===== src/rtl/view_param_regs_pkg.sv =====
// Shared definitions for the view parameter register slice.
//   - ctrl command codes driven on the asynchronous ctrl pins
//   - reset view (the default Mandelbrot framing) in 16-bit fixed point
//   - auto-pan direction encoding carried on value[2:1] of the pan command
package view_param_regs_pkg;

  localparam int unsigned VALUE_W = 13;
  localparam int unsigned CTRL_W  = 3;

  localparam logic [CTRL_W-1:0] CMD_NOP     = 3'b000;
  localparam logic [CTRL_W-1:0] CMD_X_START = 3'b001;
  localparam logic [CTRL_W-1:0] CMD_Y_START = 3'b010;
  localparam logic [CTRL_W-1:0] CMD_X_INC   = 3'b011;
  localparam logic [CTRL_W-1:0] CMD_Y_INC   = 3'b100;
  localparam logic [CTRL_W-1:0] CMD_COMMIT  = 3'b101;
  localparam logic [CTRL_W-1:0] CMD_PAN     = 3'b110;
  localparam logic [CTRL_W-1:0] CMD_ABORT   = 3'b111;

  localparam logic [15:0] X_START_RST = 16'hB000;  // -2.5
  localparam logic [14:0] Y_START_RST = 15'h6000;  // -1.0
  localparam logic [15:0] X_INC_RST   = 16'h002D;
  localparam logic [15:0] Y_INC_RST   = 16'h0026;

  typedef enum logic [1:0] {
    PAN_POS_X = 2'b00,
    PAN_NEG_X = 2'b01,
    PAN_POS_Y = 2'b10,
    PAN_NEG_Y = 2'b11
  } pan_dir_e;

endpackage


===== src/rtl/view_param_regs_cmd_sync.sv =====
// Command front end for view_param_regs.
// Synchronises the slow ctrl/value pins, waits for ctrl to hold the same code
// on two consecutive synchronised cycles, and issues each command once per
// assertion.
// Ports:
//   clk, rst_n   clock, synchronous active-low reset
//   value_i      asynchronous data pins
//   ctrl_i       asynchronous command pins
//   cmd_valid_o  one-cycle strobe: cmd_o/data_o are to be executed
//   cmd_o        command code
//   data_o       synchronised value at execution
module view_param_regs_cmd_sync
  import view_param_regs_pkg::*;
(
  input  logic               clk,
  input  logic               rst_n,
  input  logic [VALUE_W-1:0] value_i,
  input  logic [CTRL_W-1:0]  ctrl_i,
  output logic               cmd_valid_o,
  output logic [CTRL_W-1:0]  cmd_o,
  output logic [VALUE_W-1:0] data_o
);

  typedef enum logic [1:0] {
    ST_IDLE  = 2'd0,
    ST_EXEC  = 2'd1,
    ST_ARMED = 2'd2
  } state_e;

  state_e             state_q;
  logic [CTRL_W-1:0]  ctrl_s1_q, ctrl_s2_q, ctrl_cmp_q;
  logic [VALUE_W-1:0] value_s1_q, value_s2_q;
  logic               stable;
  logic               fire;

  always_ff @(posedge clk) begin
    if (!rst_n) begin
      ctrl_s1_q  <= '0;
      ctrl_s2_q  <= '0;
      ctrl_cmp_q <= '0;
      value_s1_q <= '0;
      value_s2_q <= '0;
      state_q    <= ST_IDLE;
    end else begin
      ctrl_s1_q  <= ctrl_i;
      ctrl_s2_q  <= ctrl_s1_q;
      ctrl_cmp_q <= ctrl_s2_q;
      value_s1_q <= value_i;
      value_s2_q <= value_s1_q;
      unique case (state_q)
        ST_IDLE:  if (fire) state_q <= ST_EXEC;
        ST_EXEC:  state_q <= ST_ARMED;
        ST_ARMED: if (stable && (ctrl_cmp_q == CMD_NOP)) state_q <= ST_IDLE;
        default:  state_q <= ST_IDLE;
      endcase
    end
  end

  // The action is issued on the edge that enters EXEC rather than one cycle
  // later, keeping pin-to-shadow latency at four clocks.
  always_comb begin
    stable      = (ctrl_s2_q == ctrl_cmp_q);
    fire        = (state_q == ST_IDLE) && stable && (ctrl_cmp_q != CMD_NOP);
    cmd_valid_o = fire;
    cmd_o       = ctrl_cmp_q;
    data_o      = value_s2_q;
  end

endmodule


===== src/rtl/view_param_regs.sv =====
// View parameter registers feeding the coordinate stepper.
// Commands write a shadow view; a commit request copies shadow to active on
// the next frame boundary so a frame never mixes views. Optional auto-pan
// moves the active start point every ANIM_DIV frames.
// Ports:
//   clk, rst_n   clock, synchronous active-low reset
//   value, ctrl  asynchronous data / command pins
//   next_frame   one-cycle frame-boundary pulse
//   x_start      active left-edge X (signed Q3.(BITS-3))
//   y_start      active top-edge Y (signed Q2.(BITS-3))
//   x_inc/y_inc  active per-pixel / per-row steps (unsigned)
//   pending      commit requested, not yet applied
//   pan_on       auto-pan enabled
// BITS must exceed 13 so the value pins fit the fixed-point words.
module view_param_regs
  import view_param_regs_pkg::*;
#(
  parameter int unsigned BITS     = 16,
  parameter int unsigned ANIM_DIV = 4
) (
  input  logic               clk,
  input  logic               rst_n,
  input  logic [VALUE_W-1:0] value,
  input  logic [CTRL_W-1:0]  ctrl,
  input  logic               next_frame,
  output logic [BITS-1:0]    x_start,
  output logic [BITS-2:0]    y_start,
  output logic [BITS-1:0]    x_inc,
  output logic [BITS-1:0]    y_inc,
  output logic               pending,
  output logic               pan_on
);

  localparam int unsigned PAD   = BITS - VALUE_W;
  localparam int unsigned CNT_W = (ANIM_DIV > 1) ? $clog2(ANIM_DIV) : 1;
  localparam logic [CNT_W-1:0] CNT_LAST = CNT_W'(ANIM_DIV - 1);

  localparam logic [BITS-1:0] XS_RST = BITS'(X_START_RST);
  localparam logic [BITS-2:0] YS_RST = (BITS-1)'(Y_START_RST);
  localparam logic [BITS-1:0] XI_RST = BITS'(X_INC_RST);
  localparam logic [BITS-1:0] YI_RST = BITS'(Y_INC_RST);

  logic               cmd_valid;
  logic [CTRL_W-1:0]  cmd;
  logic [VALUE_W-1:0] cmd_data;

  logic [BITS-1:0]  act_xs_q, act_xs_d, sh_xs_q, sh_xs_d;
  logic [BITS-2:0]  act_ys_q, act_ys_d, sh_ys_q, sh_ys_d;
  logic [BITS-1:0]  act_xi_q, act_xi_d, sh_xi_q, sh_xi_d;
  logic [BITS-1:0]  act_yi_q, act_yi_d, sh_yi_q, sh_yi_d;
  logic             pending_q, pending_d;
  logic             pan_on_q, pan_on_d;
  pan_dir_e         pan_dir_q, pan_dir_d;
  logic [CNT_W-1:0] cnt_q, cnt_d;

  view_param_regs_cmd_sync u_cmd_sync (
    .clk         (clk),
    .rst_n       (rst_n),
    .value_i     (value),
    .ctrl_i      (ctrl),
    .cmd_valid_o (cmd_valid),
    .cmd_o       (cmd),
    .data_o      (cmd_data)
  );

  // Frame-boundary update is resolved first; a command executing on the
  // same edge then acts on the shadow, so a commit always takes the
  // pre-write shadow and abort reloads from the post-boundary active set.
  always_comb begin
    act_xs_d  = act_xs_q;
    act_ys_d  = act_ys_q;
    act_xi_d  = act_xi_q;
    act_yi_d  = act_yi_q;
    sh_xs_d   = sh_xs_q;
    sh_ys_d   = sh_ys_q;
    sh_xi_d   = sh_xi_q;
    sh_yi_d   = sh_yi_q;
    pending_d = pending_q;
    pan_on_d  = pan_on_q;
    pan_dir_d = pan_dir_q;
    cnt_d     = cnt_q;

    if (next_frame && pending_q) begin
      act_xs_d  = sh_xs_q;
      act_ys_d  = sh_ys_q;
      act_xi_d  = sh_xi_q;
      act_yi_d  = sh_yi_q;
      pending_d = 1'b0;
      cnt_d     = '0;
    end else if (next_frame && pan_on_q) begin
      if (cnt_q == CNT_LAST) begin
        cnt_d = '0;
        // Shadow start tracks the moved start so an edit-free commit is a no-op.
        case (pan_dir_q)
          PAN_POS_X: begin act_xs_d = act_xs_q + act_xi_q; sh_xs_d = act_xs_d; end
          PAN_NEG_X: begin act_xs_d = act_xs_q - act_xi_q; sh_xs_d = act_xs_d; end
          PAN_POS_Y: begin act_ys_d = act_ys_q + act_yi_q[BITS-2:0]; sh_ys_d = act_ys_d; end
          PAN_NEG_Y: begin act_ys_d = act_ys_q - act_yi_q[BITS-2:0]; sh_ys_d = act_ys_d; end
          default: ;
        endcase
      end else begin
        cnt_d = cnt_q + CNT_W'(1);
      end
    end

    if (cmd_valid) begin
      case (cmd)
        CMD_X_START: sh_xs_d = {cmd_data, {PAD{1'b0}}};
        CMD_Y_START: sh_ys_d = {cmd_data[VALUE_W-2:0], {PAD{1'b0}}};
        CMD_X_INC:   sh_xi_d = {{PAD{1'b0}}, cmd_data};
        CMD_Y_INC:   sh_yi_d = {{PAD{1'b0}}, cmd_data};
        CMD_COMMIT:  pending_d = 1'b1;
        CMD_PAN: begin
          pan_on_d  = cmd_data[0];
          pan_dir_d = pan_dir_e'(cmd_data[2:1]);
        end
        CMD_ABORT: begin
          sh_xs_d   = act_xs_d;
          sh_ys_d   = act_ys_d;
          sh_xi_d   = act_xi_d;
          sh_yi_d   = act_yi_d;
          pending_d = 1'b0;
        end
        default: ;
      endcase
    end
  end

  always_ff @(posedge clk) begin
    if (!rst_n) begin
      act_xs_q  <= XS_RST;
      act_ys_q  <= YS_RST;
      act_xi_q  <= XI_RST;
      act_yi_q  <= YI_RST;
      sh_xs_q   <= XS_RST;
      sh_ys_q   <= YS_RST;
      sh_xi_q   <= XI_RST;
      sh_yi_q   <= YI_RST;
      pending_q <= 1'b0;
      pan_on_q  <= 1'b0;
      pan_dir_q <= PAN_POS_X;
      cnt_q     <= '0;
    end else begin
      act_xs_q  <= act_xs_d;
      act_ys_q  <= act_ys_d;
      act_xi_q  <= act_xi_d;
      act_yi_q  <= act_yi_d;
      sh_xs_q   <= sh_xs_d;
      sh_ys_q   <= sh_ys_d;
      sh_xi_q   <= sh_xi_d;
      sh_yi_q   <= sh_yi_d;
      pending_q <= pending_d;
      pan_on_q  <= pan_on_d;
      pan_dir_q <= pan_dir_d;
      cnt_q     <= cnt_d;
    end
  end

  assign x_start = act_xs_q;
  assign y_start = act_ys_q;
  assign x_inc   = act_xi_q;
  assign y_inc   = act_yi_q;
  assign pending = pending_q;
  assign pan_on  = pan_on_q;

endmodule


===== config.mk =====
export PLATFORM = ihp-sg13g2
export DESIGN_NAME = view_param_regs
export DESIGN_NICKNAME = d
export VERILOG_FILES = /design/src/rtl/view_param_regs_pkg.sv /design/src/rtl/view_param_regs_cmd_sync.sv /design/src/rtl/view_param_regs.sv
export SDC_FILE = /design/constraint.sdc
export NUM_CORES = 1
export LEC_CHECK = 0
export BUFFER_PORTS_ARGS = -buffer_cell sg13g2_buf_2
export CAP_MARGIN = 20
export CELL_PAD_IN_SITES_DETAIL_PLACEMENT = 1
export CELL_PAD_IN_SITES_GLOBAL_PLACEMENT = 1
export CORE_AREA = 20 20 194 283
export DETAILED_ROUTE_END_ITERATION = 8
export DIE_AREA = 0 0 214 303
export PLACE_DENSITY = 0.74
export SLEW_MARGIN = 20
export SYNTH_ARGS = -nofsm -noshare
export SYNTH_HDL_FRONTEND = slang
export SYNTH_SLANG_ARGS = --single-unit

===== constraint.sdc =====
create_clock -name clk -period 2.75 [get_ports clk]
set_input_delay 0.4125 -clock clk [delete_from_list [all_inputs] [get_ports clk]]
set_output_delay 0.4125 -clock clk [all_outputs]
set_load 0.02 [all_outputs]

==> impl_metrics.env, run 1 <==
export IMPL_combPwrFrac_pct=2.4
export IMPL_yosys_register_bits=169
export IMPL_cellPowerDensity_mw_per_mm2=263
export IMPL_finalInstanceArea_sq_mm=0.0231
export IMPL_yosys_area_share_simple_pct=24.5
export IMPL_cap_violations=0
export IMPL_holdPathEnd="u_cmd_sync.value_s1_q[10]$_SDFF_PN0_"
export IMPL_nets=1741
export IMPL_layout_commonest_cell="nand2_1"
export IMPL_yosysWarningCount=1
export IMPL_io_pins=84
export IMPL_htree_levels=5
export IMPL_io_buffer_count=83
export IMPL_start_util_pct=44.8
export IMPL_cts_setup_buffers=0
export IMPL_drv_fanout=1
export IMPL_die_x_um=214
export IMPL_synthXorXnorAreaFrac_pct=4.14
export IMPL_drive_gt1_share_pct=8.21
export IMPL_tns_ps=0
export IMPL_vias=10800
export IMPL_total_power_mw=6.08
export IMPL_cts_buffers=49
export IMPL_cts_buffer_depth=3
export IMPL_hold_path_class="primary input to flip-flop"
export IMPL_setup_violations_final=0
export IMPL_core_sq_mm=0.0447
export IMPL_finalHoldViolations=0
export IMPL_finClkSkew_ps=5.42
export IMPL_setup_slack_ps=203
export IMPL_reg2reg_from="y_start[0]$_SDFF_PN0_"
export IMPL_syn_inst=1424
export IMPL_critPathMaxFanout=8
export IMPL_crit_type="flip-flop to flip-flop"
export IMPL_grt_pass1_wl_um=79600
export IMPL_synthesis_area_sq_mm=0.0200
export IMPL_crit_path_end_kind="flip-flop"
export IMPL_period_share_pct=92.6
export IMPL_utilization_pct=51.7
export IMPL_hold_depth=2
export IMPL_vdd_drop_max_mv=7.43
export IMPL_yosysUniqueCellTypes=35
export IMPL_switching_share_pct=16.1
export IMPL_required_ps=3010
export IMPL_rows=68
export IMPL_status="finished with violations"
export IMPL_place_gp_congestion=0.494
export IMPL_arrival_ps=2810
export IMPL_synth_top_area_share_pct=41.4
export IMPL_cts_tree="built"
export IMPL_well_tap_count=0
export IMPL_p_sw_mw=0.977
export IMPL_post_drt_wl_per_cell_um=30.9
export IMPL_synth_compound_area_share_pct=19.2
export IMPL_path_clk_slew_ps=30
export IMPL_area_growth_pct=15.4
export IMPL_fp_dieH_um=303
export IMPL_drt_vias_per_instance=6.27
export IMPL_r2r_cells=12
export IMPL_cts_root_buf="buf_8"
export IMPL_max_freq_mhz=393
export IMPL_slew_headroom_pct=76.0
export IMPL_synth_area_leaders="dfrbpq_1 41%, a21oi_1 7.2%, nand2_1 6.7%"
export IMPL_pwr_share_clk_pct=42.7
export IMPL_yosysSeqAreaShare_pct=41.4
export IMPL_dr_first_iter_drc_count=720
export IMPL_firstDrtPassIters=5
export IMPL_r2r_slack_ps=200
export IMPL_hp_start="value[10]"
export IMPL_clkLatencyLatePin_ps=380
export IMPL_start_kind="flip-flop"
export IMPL_diodes=0
export IMPL_grt_ovfl_total=0
export IMPL_fin_crit_ps=2550
export IMPL_synth_comb_area_leader="simple AND/OR/NAND/NOR gates"
export IMPL_grtUsageTotal_pct=10.9
export IMPL_sequentialPowerShare_pct=54.9
export IMPL_yosys_area_top_type="dfrbpq_1"
export IMPL_pre_cts_ws_ps=272
export IMPL_most_common_layout_cells="184 x nand2_1, 169 x dfrbpq_1, 169 x tiehi"
export IMPL_dpl_cell_area_sq_mm=0.0215
export IMPL_grt_pass1_vias=10700
export IMPL_p_int_mw=5.10
export IMPL_p_leak_nw=1280
export IMPL_synthMuxAreaShare_pct=1.36
export IMPL_route_detailed_drc=0
export IMPL_worstMarginPinSlew_ps=602
export IMPL_hold_buffers=0
export IMPL_antenna_left=0
export IMPL_synth_avg_cell_area_sq_um=14.0
export IMPL_synth_main_ff_cell="dfrbpq_1"
export IMPL_hpwl_um=42700
export IMPL_antenna_found_initial=0
export IMPL_wirelength_um=53500
export IMPL_grt_max_degree=17
export IMPL_drv_slew=0
export IMPL_rsz0062_at_grt="false"
export IMPL_clock_sinks=169
export IMPL_cts_resized=0
export IMPL_die_area_sq_mm=0.0648
export IMPL_violations="max-fanout violations"
export IMPL_r2r_end="sh_ys_q[13]$_SDFF_PN1_"
## worst max-delay path, stage by stage (launching register included)
cell	delay (ps)
dfrbpq_1	270
nor2b_2	70
a221oi_1	190
nand4_1	280
a221oi_1	280
nor4_1	160
nor4_2	270
nor4_1	130
nor4_2	180
xnor2_1	190
mux2_1	210
a221oi_1	150
inv_1	50
## power groups by stage
| stage | registers [mW] | clock network [mW] | logic, mW |
|---|---|---|---|
| 6_report | 3.34 | 2.59 | 0.147 |
| 5_1_grt | 3.34 | 2.73 | 0.166 |
| 4_1_cts | 3.34 | 2.61 | 0.142 |
| 3_5_place_dp | 3.37 | 0 | 0.141 |
| 3_3_place_gp | 3.36 | 0 | 0.138 |
| 2_1_floorplan | 3.36 | 0 | 0.103 |
## per-stage QoR
stage,std cells,hold slack (ps)
floorplan,1592,249
global placement,1671,251
detailed placement,1671,253
CTS,1729,158
global route,1729,136
finish,1729,187
## cells by family after synthesis
logic type / count (synthesis)
other cells: 1
buf+inv: 219
xor+xnor: 57
mux: 15
flops: 169
compound gates: 385
simple gates: 578
## cells in the mapped netlist (2+ instances only)
cell type / count
nand2_1: 184
nand4_1: 8
a221oi_1: 29
nand3b_1: 6
nor4_2: 3
buf_2: 3
buf_8: 19
buf_4: 5
or2_1: 13
nor2b_2: 2
a22oi_1: 40
inv_1: 84
buf_16: 2
dfrbpq_1: 169
nand2b_1: 27
or3_2: 2
or3_1: 4
a21o_1: 34
and2_1: 63
nor2_1: 121
xnor2_1: 40
nand3_1: 37
mux2_1: 15
a21oi_1: 158
or4_1: 2
xor2_1: 17
nor4_1: 19
o21ai_1: 124
buf_1: 105
nor3_1: 42
nor2b_1: 29
and3_1: 15
## layout make-up
| type | instances | area, sq um |
|---|---|---|
| clock buffers | 49 | 1500 |
| clock inverters | 9 | 49.0 |
| fillers | 3229 | 21600 |
| inverters | 85 | 464 |
| flip-flops and latches | 169 | 8280 |
| multi-input cells | 1035 | 9850 |
| tie cells | 169 | 1230 |
| repair buffers | 213 | 1700 |
## flip-flops by register name (all words and copies together) (netlist names)
signal,count
pan_dir_q,2
cnt_q,2
y_start,15
sh_yi_q,16
sh_xs_q,16
y_inc,16
pan_on,1
u_cmd_sync.ctrl_s1_q,3
pending,1
u_cmd_sync.data_o,13
x_inc,16
sh_ys_q,15
x_start,16
u_cmd_sync.ctrl_s2_q,3
u_cmd_sync.value_s1_q,13
u_cmd_sync.state_q,2
u_cmd_sync.cmd_o,3
sh_xi_q,16
## worst max path at each step
stage                                from                     end  slack [ps]  cells after the start
floorplan             y_inc[1]$_SDFF_PN1_  sh_ys_q[13]$_SDFF_PN1_         540                     13
global placement    y_start[0]$_SDFF_PN0_  sh_ys_q[13]$_SDFF_PN1_         380                     12
detailed placement  y_start[0]$_SDFF_PN0_  sh_ys_q[13]$_SDFF_PN1_         270                     12
CTS                 y_start[0]$_SDFF_PN0_  sh_ys_q[13]$_SDFF_PN1_         240                     12
global route        y_start[0]$_SDFF_PN0_  sh_ys_q[13]$_SDFF_PN1_           2                     12
finish              y_start[0]$_SDFF_PN0_  sh_ys_q[13]$_SDFF_PN1_         200                     12
## routing by layer
metal | up-vias | track usage, % | wire [um]
Metal5 | - | 0 | 2
Metal4 | 4 | 1.19 | 3710
Metal3 | 404 | 14.1 | 19500
Metal2 | 5056 | 29.9 | 30200
Metal1 | 5371 | - | -
Note: power is estimated with default switching activity, not from simulation.
==> inputs of run 2 (changes only) <==
--- a/config.mk
+++ b/config.mk
@@ -10,6 +10,7 @@
 export CELL_PAD_IN_SITES_DETAIL_PLACEMENT = 1
 export CELL_PAD_IN_SITES_GLOBAL_PLACEMENT = 1
 export CORE_AREA = 20 20 194 283
+export CTS_BUF_LIST = sg13g2_buf_4 sg13g2_buf_8
 export DETAILED_ROUTE_END_ITERATION = 8
 export DIE_AREA = 0 0 214 303
 export PLACE_DENSITY = 0.74
==> run 2 against run 1 <==
Compared with the run above:
- clock skew increased by 4.0 ps
- worst hold slack improved by 66 ps
- critical path type unchanged
- highest routed layer unchanged
- largest cell class unchanged
- power decreased by 8.2%
- critical path depth unchanged
- cell area decreased by 1.5%
- utilization decreased by 0.78 points
- count of clock-buffer cells in the layout unchanged
- the flow still finishes with violations (max-fanout violations)
- non-clock buffer count unchanged
- sequential share of layout area increased by 0.55 points
- combinational power about the same
- die area unchanged
- cell count unchanged
==> impl_metrics.env, run 2 (same netlist as run 1, synthesis figures left out) <==
export IMPL_htree_levels=5
export IMPL_status="finished with violations"
export IMPL_crit_path_end_kind="flip-flop"
export IMPL_dr_first_iter_drc_count=689
export IMPL_finClkSkew_ps=9.47
export IMPL_hold_ws_ps=254
export IMPL_cts_root_buf="buf_8"
export IMPL_setup_violations_final=0
export IMPL_wirelength_um=53400
export IMPL_drv_slew=0
export IMPL_start_util_pct=44.8
export IMPL_vias=10900
export IMPL_fin_crit_ps=2570
export IMPL_place_gp_congestion=0.494
export IMPL_grt_max_degree=17
export IMPL_fillerInstances=3261
export IMPL_grtUsageTotal_pct=10.8
export IMPL_die_area_sq_mm=0.0648
export IMPL_slew_headroom_pct=76.6
export IMPL_nets=1741
export IMPL_grt_pass1_wl_um=79100
export IMPL_crit_type="flip-flop to flip-flop"
export IMPL_layout_commonest_cell="nand2_1"
export IMPL_start_kind="flip-flop"
export IMPL_cts_resized=0
export IMPL_finalHoldViolations=0
export IMPL_cts_tree="built"
export IMPL_rsz0062_at_grt="false"
export IMPL_io_pins=84
export IMPL_drive_gt1_share_pct=8.21
export IMPL_rows=68
export IMPL_max_freq_mhz=389
export IMPL_antenna_left=0
export IMPL_hold_buffers=0
export IMPL_required_ps=2940
export IMPL_arrival_ps=2770
export IMPL_cts_buffer_depth=3
export IMPL_drv_fanout=1
export IMPL_vdd_drop_max_mv=4.89
export IMPL_drt_vias_per_instance=6.30
export IMPL_cts_setup_buffers=0
export IMPL_p_leak_nw=1290
export IMPL_fp_dieH_um=303
export IMPL_most_common_layout_cells="184 x nand2_1, 169 x dfrbpq_1, 169 x tiehi"
export IMPL_violations="max-fanout violations"
export IMPL_grt_pass1_vias=10700
export IMPL_critPathMaxFanout=8
export IMPL_cts_buffers=49
export IMPL_clkLatencyLatePin_ps=320
export IMPL_io_buffer_count=83
export IMPL_cap_violations=0
export IMPL_die_x_um=214
export IMPL_area_growth_pct=13.6
export IMPL_well_tap_count=0
export IMPL_antenna_found_initial=0
export IMPL_core_sq_mm=0.0447
export IMPL_firstDrtPassIters=5
export IMPL_route_detailed_drc=0
export IMPL_diodes=0
export IMPL_hpwl_um=42700
export IMPL_cellPowerDensity_mw_per_mm2=246
export IMPL_tns_ps=0
export IMPL_path_clk_slew_ps=30
export IMPL_grt_ovfl_total=0
export IMPL_worstMarginPinSlew_ps=587
export IMPL_period_share_pct=93.5
export IMPL_hold_path_class="primary input to flip-flop"
export IMPL_clock_sinks=169
export IMPL_post_drt_wl_per_cell_um=30.9
run 2: per-layer routing:
| metal | routed length [um] | global-route usage [%] | up-vias | part of all wire, % |
|---|---|---|---|---|
| Metal4 | 3330 | 0.648 | 8 | 6.2 |
| Metal3 | 19500 | 14.0 | 401 | 37 |
| Metal2 | 30600 | 30.3 | 5121 | 57 |
| Metal1 | - | - | 5367 | - |
| Metal5 | 14 | 0 | - | 0.026 |
run 2: worst paths after layout:
path,start,endpoint,slack [ps],cells past startpoint
hold / removal,value[10],u_cmd_sync.value_s1_q[10]$_SDFF_PN0_,250,2
hold reg to reg,u_cmd_sync.value_s1_q[11]$_SDFF_PN0_,u_cmd_sync.data_o[11]$_SDFF_PN0_,260,1
setup / recovery,y_start[0]$_SDFF_PN0_,sh_ys_q[13]$_SDFF_PN1_,180,12
setup reg to reg,y_start[0]$_SDFF_PN0_,sh_ys_q[13]$_SDFF_PN1_,180,12
run 2: per-stage QoR:
stage | instance area, sq um | utilization (%) | setup slack [ps] | std cells | power [mW]
detailed placement | 21500 | 48.2 | 272 | 1671 | 3.51
global route | 22700 | 50.9 | 0.548 | 1729 | 5.72
global placement | 21500 | 48.2 | 381 | 1671 | 3.50
finish | 22700 | 50.9 | 177 | 1729 | 5.58
floorplan | 21200 | - | 542 | 1592 | 3.46
CTS | 22700 | 50.9 | 234 | 1729 | 5.59
run 2: area by class of cell:
class	count	area [sq um]	area share, %
Clock inverter	9	49.0	0.216
Inverter	85	464	2.04
Clock buffer	49	1160	5.09
Tie cell	169	1230	5.40
Multi-Input combinational cell	1035	9850	43.3
Sequential cell	169	8280	36.4
Timing Repair Buffer	213	1700	7.48
run 2: critical path, stage by stage, from the launching register on:
cell      delay, ps
dfrbpq_1        270
nor2b_2          80
a221oi_1        200
nand4_1         280
a221oi_1        290
nor4_1          170
nor4_2          270
nor4_1          130
nor4_2          170
xnor2_1         190
mux2_1          210
a221oi_1        140
inv_1            50
run 2: where the power goes:
| part | internal, mW | total, mW | switching [mW] |
|---|---|---|---|
| combinational | 0.0418 | 0.147 | 0.105 |
| clock | 1.31 | 2.10 | 0.781 |
| sequential | 3.32 | 3.34 | 0.0179 |
| total | 4.67 | 5.58 | 0.904 |
==> inputs of run 3 (changes only) <==
--- a/config.mk
+++ b/config.mk
@@ -9,11 +9,11 @@
 export CAP_MARGIN = 20
 export CELL_PAD_IN_SITES_DETAIL_PLACEMENT = 1
 export CELL_PAD_IN_SITES_GLOBAL_PLACEMENT = 1
-export CORE_AREA = 20 20 194 283
+export CORE_AREA = 20 20 262 386
 export CTS_BUF_LIST = sg13g2_buf_4 sg13g2_buf_8
 export DETAILED_ROUTE_END_ITERATION = 8
-export DIE_AREA = 0 0 214 303
-export PLACE_DENSITY = 0.74
+export DIE_AREA = 0 0 282 406
+export PLACE_DENSITY = 0.41
 export SLEW_MARGIN = 20
 export SYNTH_ARGS = -nofsm -noshare
 export SYNTH_HDL_FRONTEND = slang
==> constraint.sdc (replaced) <==
create_clock -name clk -period 2.4 [get_ports clk]
set_input_delay 0.36 -clock clk [delete_from_list [all_inputs] [get_ports clk]]
set_output_delay 0.36 -clock clk [all_outputs]
set_load 0.02 [all_outputs]
==> run 3 against run 2 <==
Compared with the run above:
- the flow still finishes with violations (max-fanout violations)
- count of clock-buffer cells in the layout unchanged
- clock skew decreased by 1.4 ps
- combinational power grew 17%
- cell count is 3.0% higher
- cell area increased by 2.5%
- worst setup slack got worse by 48 ps
- clock power grew 18%
- utilization decreased by 24 points
- critical path depth rose by 3
- sequential share of layout area fell by 0.86 points
- sequential power up 14%
==> impl_metrics.env, run 3 (same netlist as run 1, synthesis figures left out) <==
export IMPL_status="finished with violations"
export IMPL_violations="max-fanout violations"
export IMPL_rows=96
export IMPL_diodes=0
export IMPL_wirelength_um=60300
export IMPL_metal3WireLength_um=25100
export IMPL_grt_pass1_wl_um=87600
export IMPL_slowest_delay_ps=220
export IMPL_p_sw_mw=1.11
export IMPL_drt_metal2_wl_um=34400
export IMPL_antenna_left=0
export IMPL_post_drt_wl_per_cell_um=33.8
export IMPL_crit_path_end_kind="flip-flop"
export IMPL_vdd_drop_max_mv=4.52
export IMPL_required_ps=2590
export IMPL_setup_violations_final=0
export IMPL_dr_first_iter_drc_count=384
export IMPL_drv_fanout=1
export IMPL_die_area_sq_mm=0.114
export IMPL_grt_max_degree=17
export IMPL_nets=1793
export IMPL_cp_top_family="simple AND/OR/NAND/NOR gates"
export IMPL_dpl_cell_area_sq_mm=0.0219
export IMPL_timing_critical_path_buf_inv=3
export IMPL_route_detailed_drc=0
export IMPL_io_pins=84
export IMPL_worstMarginPinSlew_ps=438
export IMPL_fp_dieH_um=406
export IMPL_p_leak_nw=3950
export IMPL_well_tap_count=0
export IMPL_metal4WireLength_um=733
export IMPL_clkLatencyLatePin_ps=320
export IMPL_grtUsageTotal_pct=6.93
export IMPL_cts_buffers=49
export IMPL_firstDrtPassIters=4
export IMPL_critPathMaxFanout=5
export IMPL_fin_crit_ps=2270
export IMPL_finClkSkew_ps=8.10
export IMPL_grt_pass1_vias=11100
export IMPL_setup_slack_ps=130
export IMPL_finalInstanceArea_sq_mm=0.0233
export IMPL_cellPowerDensity_mw_per_mm2=278
export IMPL_antenna_found_initial=0
export IMPL_area_growth_pct=16.4
export IMPL_vias=10500
export IMPL_pwr_share_clk_pct=38.2
export IMPL_cts_root_buf="buf_8"
export IMPL_hpwl_um=48400
export IMPL_io_buffer_count=83
export IMPL_crit_chain="nor2b_2 -> a221oi_1 -> nand4_1 -> buf_2 -> a221oi_1 -> buf_2 -> nor4_2 -> nor4_2 -> nor4_2 -> nor4_2 -> xnor2_1 -> buf_2 -> a21oi_2 -> a221oi_1 -> o21ai_1"
export IMPL_finalNonFillerCells=1781
export IMPL_slew_headroom_pct=82.5
export IMPL_hold_ws_ps=187
export IMPL_tns_ps=0
export IMPL_cts_tree="built"
export IMPL_htree_levels=5
export IMPL_combPwrFrac_pct=2.7
export IMPL_utilization_pct=26.6
export IMPL_placed_cells=1710
export IMPL_grt_ovfl_total=0
export IMPL_core_sq_mm=0.0876
export IMPL_arrival_ps=2460
export IMPL_path_clk_slew_ps=30
export IMPL_most_common_layout_cells="184 x nand2_1, 169 x tiehi, 166 x dfrbpq_1"
export IMPL_place_gp_congestion=0.499
export IMPL_cts_buffer_depth=3
export IMPL_start_util_pct=22.8
export IMPL_fillerInstances=6629
export IMPL_start_kind="flip-flop"
export IMPL_pre_cts_ws_ps=-33.7
export IMPL_hold_path_class="primary input to flip-flop"
export IMPL_clock_sinks=169
export IMPL_multi_input_area_sq_mm=0.00994
export IMPL_total_power_mw=6.47
export IMPL_drive_gt1_share_pct=10.6
export IMPL_switching_share_pct=17.1
export IMPL_period_share_pct=94.6
export IMPL_crit_type="flip-flop to flip-flop"
export IMPL_rsz0062_at_grt="true"
export IMPL_crit_slowest_cell="nor4_2"
export IMPL_sequentialPowerShare_pct=59.1
export IMPL_max_freq_mhz=440
export IMPL_regArea_sq_mm=0.00828
export IMPL_cap_violations=0
export IMPL_p_int_mw=5.36
export IMPL_drt_vias_per_instance=5.87
export IMPL_drv_slew=0
export IMPL_layout_commonest_cell="nand2_1"
export IMPL_die_x_um=282
export IMPL_finalHoldViolations=0
export IMPL_crit_path_frequent_cell="nor4_2"
## run 3: final cells by class
class | instances | area share [%]
multi-input cells | 1035 | 42.7
clock inverters | 9 | 0.210
flip-flops and latches | 169 | 35.6
inverters | 85 | 1.99
repair buffers | 265 | 9.32
tie cells | 169 | 5.27
clock buffers | 49 | 4.96
## run 3: repair_timing
| action | 4_1_cts | 5_1_grt |
|---|---|---|
| gates resized for setup | 2 | 22 |
| pin swaps | 2 | 20 |
| setup endpoints to repair | 2 | 19 |
| setup buffers | 2 | 11 |
| hold buffers | 0 | 0 |
## run 3: path summary, 6_finish.rpt
check	start	endpoint	slack (ps)	cells past startpoint
worst max-delay path	y_inc[1]$_SDFF_PN1_	y_start[13]$_SDFF_PN1_	130	15
worst min-delay path	value[0]	u_cmd_sync.value_s1_q[0]$_SDFF_PN0_	190	2
worst max register to register	y_inc[1]$_SDFF_PN1_	y_start[13]$_SDFF_PN1_	130	15
worst min register to register	u_cmd_sync.value_s1_q[8]$_SDFF_PN0_	u_cmd_sync.data_o[8]$_SDFF_PN0_	260	1
## run 3: power by group through the flow
stage	Sequential [mW]	Clock, mW	Combinational [mW]
6_report	3.82	2.47	0.172
5_1_grt	3.82	2.67	0.199
4_1_cts	3.82	2.54	0.171
3_5_place_dp	3.86	0	0.171
3_3_place_gp	3.86	0	0.170
2_1_floorplan	3.84	0	0.118
## run 3: worst register-to-register path: stages, from the launching register on
cell and delay [ps]:
dfrbpq_2 190, nor2b_2 90, a221oi_1 180, nand4_1 130, buf_2 130, a221oi_1 150, buf_2 140, nor4_2 60
nor4_2 220, nor4_2 100, nor4_2 170, xnor2_1 180, buf_2 140, a21oi_2 60, a221oi_1 100, o21ai_1 100
## run 3: metal layers
metal | track usage (%) | part of all wire [%] | vias up
Metal5 | 0 | 0 | -
Metal4 | 0.0188 | 1.2 | 0
Metal3 | 10.3 | 42 | 117
Metal2 | 18.2 | 57 | 4870
Metal1 | - | - | 5469
